==> src/rtl/mem_arbiter.sv <==
// Byte-serial arbiter sharing one RAM/IO port between instruction fetch and the load/store buffer.
// Requests are split into little-endian byte accesses; ownership alternates round-robin on contention.
module mem_arbiter #(
   parameter int unsigned          AddrWidth = 32,
   parameter logic [AddrWidth-1:0] IOBase    = AddrWidth'('h30000)
) (
   input  logic                 clk_in,
   input  logic                 rst_in,
   input  logic                 rdy_in,
   input  logic [7:0]           mem_din,
   output logic [7:0]           mem_dout,
   output logic [AddrWidth-1:0] mem_a,
   output logic                 mem_wr,
   input  logic                 io_buffer_full_in,
   input  logic                 if_mem_en_in,
   input  logic [AddrWidth-1:0] if_mem_addr_in,
   output logic                 mem_if_done_out,
   output logic [31:0]          mem_if_data_out,
   input  logic                 lsb_mem_en_in,
   input  logic                 lsb_mem_wr_in,
   input  logic [2:0]           lsb_mem_size_in,
   input  logic [AddrWidth-1:0] lsb_mem_addr_in,
   input  logic [31:0]          lsb_mem_data_in,
   output logic                 mem_lsb_done_out,
   output logic [31:0]          mem_lsb_data_out,
   input  logic                 rob_mem_rst_in
);

   typedef enum logic [1:0] {IDLE, READ, WRITE} state_t;
   typedef enum logic {OWN_IF, OWN_LSB} owner_t;

   state_t               state, nxt_state;
   owner_t               owner, nxt_owner;
   owner_t               last_grant, nxt_last_grant;
   logic [2:0]           cnt, nxt_cnt;
   logic [2:0]           size, nxt_size;
   logic [AddrWidth-1:0] addr, nxt_addr;
   logic [31:0]          data, nxt_data;
   logic [AddrWidth-1:0] nxt_mem_a;
   logic [7:0]           nxt_mem_dout;
   logic                 nxt_mem_wr;
   logic                 nxt_if_done, nxt_lsb_done;
   logic [31:0]          nxt_if_data, nxt_lsb_data;

   logic                 grant_lsb;
   logic                 idle_accept;
   logic [1:0]           rd_idx;
   logic [31:0]          rd_data;
   logic [7:0]           wr_byte;
   logic                 io_stall;

   function automatic logic [2:0] eff_size(input logic [2:0] s);
      case (s)
         3'd1:    eff_size = 3'd1;
         3'd2:    eff_size = 3'd2;
         default: eff_size = 3'd4;
      endcase
   endfunction

   always_comb begin
      grant_lsb   = lsb_mem_en_in && (!if_mem_en_in || last_grant == OWN_IF);
      idle_accept = !mem_if_done_out && !mem_lsb_done_out && !rob_mem_rst_in
                    && (if_mem_en_in || lsb_mem_en_in);
      // Read captures lag issue by two edges, so edge cnt lands byte cnt-2.
      rd_idx      = cnt[1:0] - 2'd2;
      rd_data     = data;
      rd_data[{rd_idx, 3'b000} +: 8] = mem_din;
      wr_byte     = data[{cnt[1:0], 3'b000} +: 8];
      io_stall    = (addr >= IOBase) && io_buffer_full_in;
   end

   always_comb begin
      nxt_state      = state;
      nxt_owner      = owner;
      nxt_last_grant = last_grant;
      nxt_cnt        = cnt;
      nxt_size       = size;
      nxt_addr       = addr;
      nxt_data       = data;
      nxt_mem_a      = mem_a;
      nxt_mem_dout   = mem_dout;
      nxt_mem_wr     = mem_wr;
      nxt_if_done    = 1'b0;
      nxt_lsb_done   = 1'b0;
      nxt_if_data    = mem_if_data_out;
      nxt_lsb_data   = mem_lsb_data_out;

      case (state)
         IDLE: begin
            if (idle_accept) begin
               nxt_owner      = grant_lsb ? OWN_LSB : OWN_IF;
               nxt_last_grant = grant_lsb ? OWN_LSB : OWN_IF;
               nxt_addr       = grant_lsb ? lsb_mem_addr_in : if_mem_addr_in;
               nxt_mem_a      = grant_lsb ? lsb_mem_addr_in : if_mem_addr_in;
               nxt_size       = grant_lsb ? eff_size(lsb_mem_size_in) : 3'd4;
               nxt_cnt        = 3'd1;
               if (grant_lsb && lsb_mem_wr_in) begin
                  nxt_data  = lsb_mem_data_in;
                  nxt_state = WRITE;
                  // A full IO buffer defers even the first byte; cnt=0 marks it unissued.
                  if (lsb_mem_addr_in >= IOBase && io_buffer_full_in) begin
                     nxt_cnt    = '0;
                     nxt_mem_wr = 1'b0;
                  end else begin
                     nxt_mem_wr   = 1'b1;
                     nxt_mem_dout = lsb_mem_data_in[7:0];
                  end
               end else begin
                  nxt_data   = '0;
                  nxt_mem_wr = 1'b0;
                  nxt_state  = READ;
               end
            end
         end

         READ: begin
            if (rob_mem_rst_in) begin
               nxt_state  = IDLE;
               nxt_mem_wr = 1'b0;
               nxt_cnt    = '0;
            end else begin
               if (cnt < size)
                  nxt_mem_a = addr + AddrWidth'(cnt);
               if (cnt >= 3'd2)
                  nxt_data = rd_data;
               if (cnt == size + 3'd1) begin
                  nxt_state = IDLE;
                  nxt_cnt   = '0;
                  if (owner == OWN_IF) begin
                     nxt_if_done = 1'b1;
                     nxt_if_data = rd_data;
                  end else begin
                     nxt_lsb_done = 1'b1;
                     nxt_lsb_data = rd_data;
                  end
               end else begin
                  nxt_cnt = cnt + 3'd1;
               end
            end
         end

         WRITE: begin
            if (cnt < size) begin
               if (io_stall) begin
                  nxt_mem_wr = 1'b0;
               end else begin
                  nxt_mem_a    = addr + AddrWidth'(cnt);
                  nxt_mem_dout = wr_byte;
                  nxt_mem_wr   = 1'b1;
                  nxt_cnt      = cnt + 3'd1;
               end
            end else begin
               nxt_mem_wr   = 1'b0;
               nxt_lsb_done = 1'b1;
               nxt_state    = IDLE;
               nxt_cnt      = '0;
            end
         end

         default: nxt_state = IDLE;
      endcase
   end

   always_ff @(posedge clk_in) begin
      if (rst_in) begin
         state            <= IDLE;
         owner            <= OWN_IF;
         last_grant       <= OWN_IF;
         cnt              <= '0;
         size             <= '0;
         addr             <= '0;
         data             <= '0;
         mem_a            <= '0;
         mem_dout         <= '0;
         mem_wr           <= 1'b0;
         mem_if_done_out  <= 1'b0;
         mem_lsb_done_out <= 1'b0;
         mem_if_data_out  <= '0;
         mem_lsb_data_out <= '0;
      end else if (rdy_in) begin
         state            <= nxt_state;
         owner            <= nxt_owner;
         last_grant       <= nxt_last_grant;
         cnt              <= nxt_cnt;
         size             <= nxt_size;
         addr             <= nxt_addr;
         data             <= nxt_data;
         mem_a            <= nxt_mem_a;
         mem_dout         <= nxt_mem_dout;
         mem_wr           <= nxt_mem_wr;
         mem_if_done_out  <= nxt_if_done;
         mem_lsb_done_out <= nxt_lsb_done;
         mem_if_data_out  <= nxt_if_data;
         mem_lsb_data_out <= nxt_lsb_data;
      end
   end

endmodule

==> config.mk <==
export PLATFORM = asap7
export DESIGN_NAME = mem_arbiter
export DESIGN_NICKNAME = d
export VERILOG_FILES = /design/src/rtl/mem_arbiter.sv
export SDC_FILE = /design/constraint.sdc
export NUM_CORES = 1
export LEC_CHECK = 0
export CAP_MARGIN = 10
export CORE_MARGIN = 1
export CORE_UTILIZATION = 50
export CORNER = BC
export DETAILED_ROUTE_END_ITERATION = 6
export DONT_BUFFER_PORTS = 1
export PLACE_DENSITY = 0.68
export SLEW_MARGIN = 20
export SYNTH_ARGS = -nofsm -noshare
export SYNTH_HDL_FRONTEND = slang
export SYNTH_SLANG_ARGS = --single-unit
==> constraint.sdc <==
# times in ps, capacitances in fF
create_clock -name clk_in -period 420 [get_ports clk_in]
set_input_delay 63 -clock clk_in [delete_from_list [all_inputs] [get_ports clk_in]]
set_output_delay 63 -clock clk_in [all_outputs]
set_load 1 [all_outputs]
# [After elaboration in Yosys (flattened, before gate mapping)]
# Cells that the tools add are included.
[totals] reg_bits=180 in_bits=115
[op_classes] add_sub_neg=5 n_lt_le_gt_ge=4 eq_ne=17 shift=3 muxes=52 n_bitwise=2 n_reduce_logical=26
[ops] op="$mux 32" n=10
[ops] op="$pmux 32 s3" n=1
[ops] op="$ge 32x18->1 const B" n=2
[ops] op="$pmux 32 s2" n=1
[ops] op="$mux 8" n=5
[ops] op="$add 32x3->32" n=1
[ops] op="$bwmux 32" n=1
[ops] op="$shift 8x7->32 const A" n=1
[ops] op="$shiftx 32x6->8" n=1
[ops] op="$shiftx 8x7->32" n=1
[ops] op="$ne 2x2->1 const B" n=10
[ops] op="$mux 3" n=6
[ops] op="$mux 1" n=17
[ops] op="$pmux 8 s2" n=1
[ops] op="$reduce_and 5->1" n=3
[ops] op="$reduce_and 7->1" n=2
[ops] op="$reduce_and 4->1" n=3
[ops] op="$mux 2" n=5
[ops] op="$pmux 3 s3" n=1
[ops] op="$logic_and 1x1->1" n=7
[ops] op="$neg 5->7" n=1
[ops] op="$add 3x1->3 const B" n=2
[ops] op="$ne 3x3->1 const B" n=2
[ops] op="$pmux 2 s3" n=1
[ops] op="18 further kinds" n=24

# [Longest topological paths before layout]
[depth] depth_word=7 depth_mapped=9 depth_no_buf=7

# [Worst setup path before layout]
# Ideal clock, no wire load.
[synth_timing] kind="register -> register" from="register addr[4]" to="register mem_a[27]" setup_ps=10.1 arrival_time_ps=240.1 setup_slack_ps=169.8 stages_incl_launch_ff=9 n_path_buf=2 period_less_slack_ps=250.2 cell_sequence="DFFHQNx1 -> OR3x1 -> BUFx6f -> OR5x1 -> OR3x1 -> BUFx6f -> OR4x1 -> AO32x1 -> OA211x2"
[synth_via] elab_chain_cells=4
[synth_lines] item="start: declaration" line_no="37" source="logic [AddrWidth-1:0] addr, nxt_addr;"
[synth_lines] item="start signal: assignment" line_no="186" source="addr <= nxt_addr;"
[synth_lines] item="$add 32x3->32 / $ge 32x18->1 (equally long branches)" line_no="123, 147, 69"
[synth_lines] item="$mux 32 (tied with other cells)" line_no="144" source="if (io_stall) begin"
[synth_lines] item="$mux 32 (tied with other cells)" line_no="143" source="if (cnt < size) begin"
[synth_lines] item="$pmux 32 s3 / $reduce_and 7->1 (equally long branches)"
[synth_lines] item="end signal: assignment" line_no="188" source="mem_a <= nxt_mem_a;"
[synth_lines] item="end: declaration" line_no="12" source="output logic [AddrWidth-1:0] mem_a,"
# Several ways; a longest one is shown, not always the timed one. The select of a mux whose other input is x is not followed.
# A chain may end at the register's enable or synchronous reset.

# [Worst setup path after layout]
[layout_timing] from="register cnt[1]" to="register mem_if_data_out[0]"
[layout_via] elab_chain_cells=4
[layout_lines] item="start: declaration" line_no="35" source="logic [2:0] cnt, nxt_cnt;"
[layout_lines] item="start signal: assignment" line_no="184" source="cnt <= nxt_cnt;"
[layout_lines] item="$sub 2x2->2" line_no="65" source="rd_idx = cnt[1:0] - 2'd2;"
[layout_lines] item="$neg 5->7" line_no="67" source="rd_data[{rd_idx, 3'b000} +: 8] = mem_din;"
[layout_lines] item="$shiftx 8x7->32 / $shift 8x7->32 (equally long branches)" line_no="67"
[layout_lines] item="$bwmux 32" line_no="67"
[layout_lines] item="end signal: assignment" line_no="193" source="mem_if_data_out <= nxt_if_data;"
[layout_lines] item="end: declaration" line_no="18" source="output logic [31:0] mem_if_data_out,"
# Several ways; a longest one is shown, not always the timed one.

==> summary.md <==
| Metric | Value |
|---|---|
| Most common flop cell mapped by yosys | `DFFHQNx1` |
| Clk Latency, worst-skew pair | `66 ps` |
| DR WL/cell | `2.91 µm` |
| Sw Pwr | `640 µW` |
| Top routing layer in use | `M5` |
| Transition time at the pin with the least slew margin | `211 ps` |
| Max-cap check violation count | `0` |
| Total of endpoints with negative setup slack in the final report | `0` |
| Gr ovfl total | `0` |
| CP endpoint kind | `flop` |
| Number of levels in the clock H-tree | `4` |
| Worst-path cell with the longest stage delay | `DFFHQNx1` |
| Register Area | `52.5 µm²` |
| Worst supply voltage drop on vdd | `0.00380 V` |
| Total instance count after detailed placement | `1247` |
| Maximum fanout encountered on the critical timing path | `57` |
| Total routed wirelength | `3730 µm` |
| Cell count after synthesis | `1206` |
| Initial Util | `0.503` |
| Initial DRC Count | `422` |
| Clock tree from TritonCTS | `done` |
| Routed wl M3 | `1580 µm` |
| Internal Dissipation | `1.26 mW` |
| Post-CTS Repair Setup Buffers | `0` |
| M4 wirelength from detailed routing | `479 µm` |
| Clock root buffer master | `BUFx4` |
| First-pass iteration count of the detailed router | `4` |
| Top cells by area in the synthesized netlist | `DFFHQNx1 (35%), OA211x2 (12%), NAND2x1 (8.1%)` |
| HPWL after detailed placement | `2640 µm` |
| Largest net degree at the start of global routing | `94` |
| Final Power | `1.90 mW` |
| Cts bufs inserted | `17` |
| Post-synthesis instance area | `151 µm²` |
| Leakage | `96.7 nW` |
| Antenna viol nets, final | `0` |
| Critical Path, Cell by Cell | `BUFx3 > XOR2x2 > OR3x1 > AO31x2 > NOR3x1 > BUFx3 > NAND2x1 > OA211x2` |
| Number of nets in the final layout | `1256` |
| Total via count after detailed routing | `11253` |
| Setup TNS | `0 ps` |
| Tightest slew margin relative to the limit | `0.340` |
| Synth unique cells | `39` |
| IO Count | `222` |
| Antenna Cells | `0` |
| Vias per inst | `8.78` |
| Status | `complete, no violations` |
| Post-Layout Cell Count | `1281` |
| Synthesized netlist net count | `1322` |
| Switching fraction of total power | `0.336` |
| Count of clock tree sinks | `180` |
| Maximum clock skew at final layout | `5.99 ps` |
| IO buf count | `0` |
| Portion of synthesized cell area occupied by the leading cell type | `0.348` |
| Die boundary width | `19.4 µm` |
| Hold WC Path Type | `in -> reg` |
| Area Overhead vs Synth | `3.08%` |
| Core Footprint | `300 µm²` |
| Smallest hold slack | `4.64 ps` |
| Seq cells post-synth | `180` |
| DRC violation count after routing | `0` |
| Num rows | `64` |
| Pwr dens | `12200 nW/µm²` |
| Routability cong. | `0.596` |
| Setup repair after global routing missed its margin | `no` |
| Clk pwr share | `0.311` |
| # fillers | `1537` |
| Average instance area after synthesis | `0.125 µm²` |
| Area of combinational cells with multiple inputs | `84.5 µm²` |
| Share of the clock period used by the worst path | `0.770` |
| Floorplan die height | `19.4 µm` |
| Delay of the slowest cell on the worst path | `57 ps` |
| Fraction of layout instances using a drive strength above 1 | `0.308` |
| Share of flip-flops with an asynchronous set or reset after synthesis | `0` |
| Global-route usage over all layers | `0.118` |
| Clock input transition at the sequential cells of the worst setup and hold paths | `19 ps` |
| Fin crit period | `323 ps` |
| Final Max Tran Viols | `0` |
| Global-route wire length before repair | `5490 µm` |
| Cell mode on critical path | `BUFx3` |
| Comb power frac | `0.266` |
| Final non-filler cell area | `155 µm²` |
| Critical path data required time | `476 ps` |
| Via count of the first global-routing pass | `9831` |
| Sequential fraction of the synthesis area | `0.348` |
| Max frequency | `3090 MHz` |
| Biggest area consumer among synthesized cells | `DFFHQNx1` |
| Worst setup path class | `reg -> reg` |
| Yosys warning total | `1` |
| Final hold viol count | `0` |
| Register share of total power | `0.423` |
| Wire length on M2 | `1450 µm` |
| Data arrival time of the critical path | `379 ps` |
| Total Die Area | `375 µm²` |
| Instance area at placement | `148 µm²` |
| Clock Path Buffers | `2` |
| Startpoint type of the worst setup path | `flop` |
area by class of cell:
cell class                 count  area share
timing repair buffer          18      0.0107
inverter                     140      0.0395
sequential                   180       0.338
clock inverter                13      0.0190
multi-input combinational    783       0.544
tap                          128      0.0240
clock buffer                  19      0.0252
power groups by stage:
stage / clock network, mW / logic (mW) / registers (mW)
CTS: 0.592 / 0.503 / 0.806
floorplan: 0 / 0.467 / 0.813
global route: 0.612 / 0.527 / 0.809
finish: 0.591 / 0.506 / 0.806
global placement: 0 / 0.497 / 0.828
detailed placement: 0 / 0.500 / 0.827
cells in the mapped netlist (8+ instances only):
master    instances
NAND2x1         140
OA21x2           34
AO32x1            9
OR4x1            19
XNOR2x2          10
NOR2x1           38
AND2x2           48
AOI211x1         32
OA222x2           8
AND3x1           13
OR2x2            26
OA211x2         160
AO21x1          105
AND4x1           17
DFFHQNx1        180
OAI21x1          12
OR3x1            34
INVx1           140
AOI221x1         19
AO221x1          15
BUFx2            98
logic make-up after synthesis:
| group | synth area share |
|---|---|
| adder cells (fa/ha/maj) | 0.00222 |
| XOR/XNOR | 0.0181 |
| flip-flops | 0.348 |
| buffers and inverters | 0.0917 |
| AO/OA/AOI/OAI | 0.328 |
| AND/OR/NAND/NOR | 0.212 |
repair_timing:
| item | 4_1_cts | 5_1_grt |
|---|---|---|
| hold endpoints to repair | 2 | 0 |
| gates resized for setup | 0 | 0 |
| hold buffers | 2 | 0 |
worst max-delay path, delay by kind of cell, from the launching register on:
family	cells	cell delay [ps]
buffers and inverters	2	66
DFF	1	57
AOI/OAI and AO/OA	2	48
and+or+nand+nor	3	53
xor gates and xnor gates	1	33
through the flow:
step | util | worst slack [ps]
final | 0.519 | 96.6
after global placement | 0.496 | 116
after CTS | 0.519 | 115
after detailed placement | 0.496 | 111
after floorplan | - | 170
after global routing | 0.519 | 77.6
per-layer routing:
metal / global-route usage / vias up
M7: 0 / -
M2: 0.292 / 6037
M4: 0.0436 / 179
M1: - / 4139
M6: 0 / 0
M3: 0.207 / 898
M5: 0.0411 / 0
layout by cell type, fill, tap and decap left out, drive strengths merged, types with 9 or more instances in the layout:
cell and n:
DFFHQN 180, OA211 160, INV 146, NAND2 140, AO21 105, AND2 48
NOR2 38, BUF 37, OR3 35, OA21 34, AOI211 32, OR2 27
OR4 20, AOI221 19, AND4 17, AO221 15, AND3 13, OAI21 12
XNOR2 10, AO32 9
sequential cells by signal (all words and copies together), names as in the netlist, 2 cells and up:
| register | flops |
|---|---|
| mem_dout | 8 |
| mem_lsb_data_out | 32 |
| cnt | 3 |
| addr | 32 |
| mem_if_data_out | 32 |
| mem_a | 32 |
| state | 2 |
| data | 32 |
| size | 3 |
worst paths after layout:
path | slack, ps | depth (start not counted) | from | endpoint
worst min register to register | 40 | 1 | mem_a[16]$_SDFFE_PP0P_ | mem_a[16]$_SDFFE_PP0P_
worst max-delay path | 97 | 8 | cnt[1]$_SDFFE_PP0P_ | mem_if_data_out[0]$_SDFFE_PP0P_
worst min-delay path | 5 | 2 | rdy_in | mem_if_done_out$_SDFFE_PP0P_
worst max register to register | 97 | 8 | cnt[1]$_SDFFE_PP0P_ | mem_if_data_out[0]$_SDFFE_PP0P_
No activity file was read; power rests on OpenSTA's default activity.
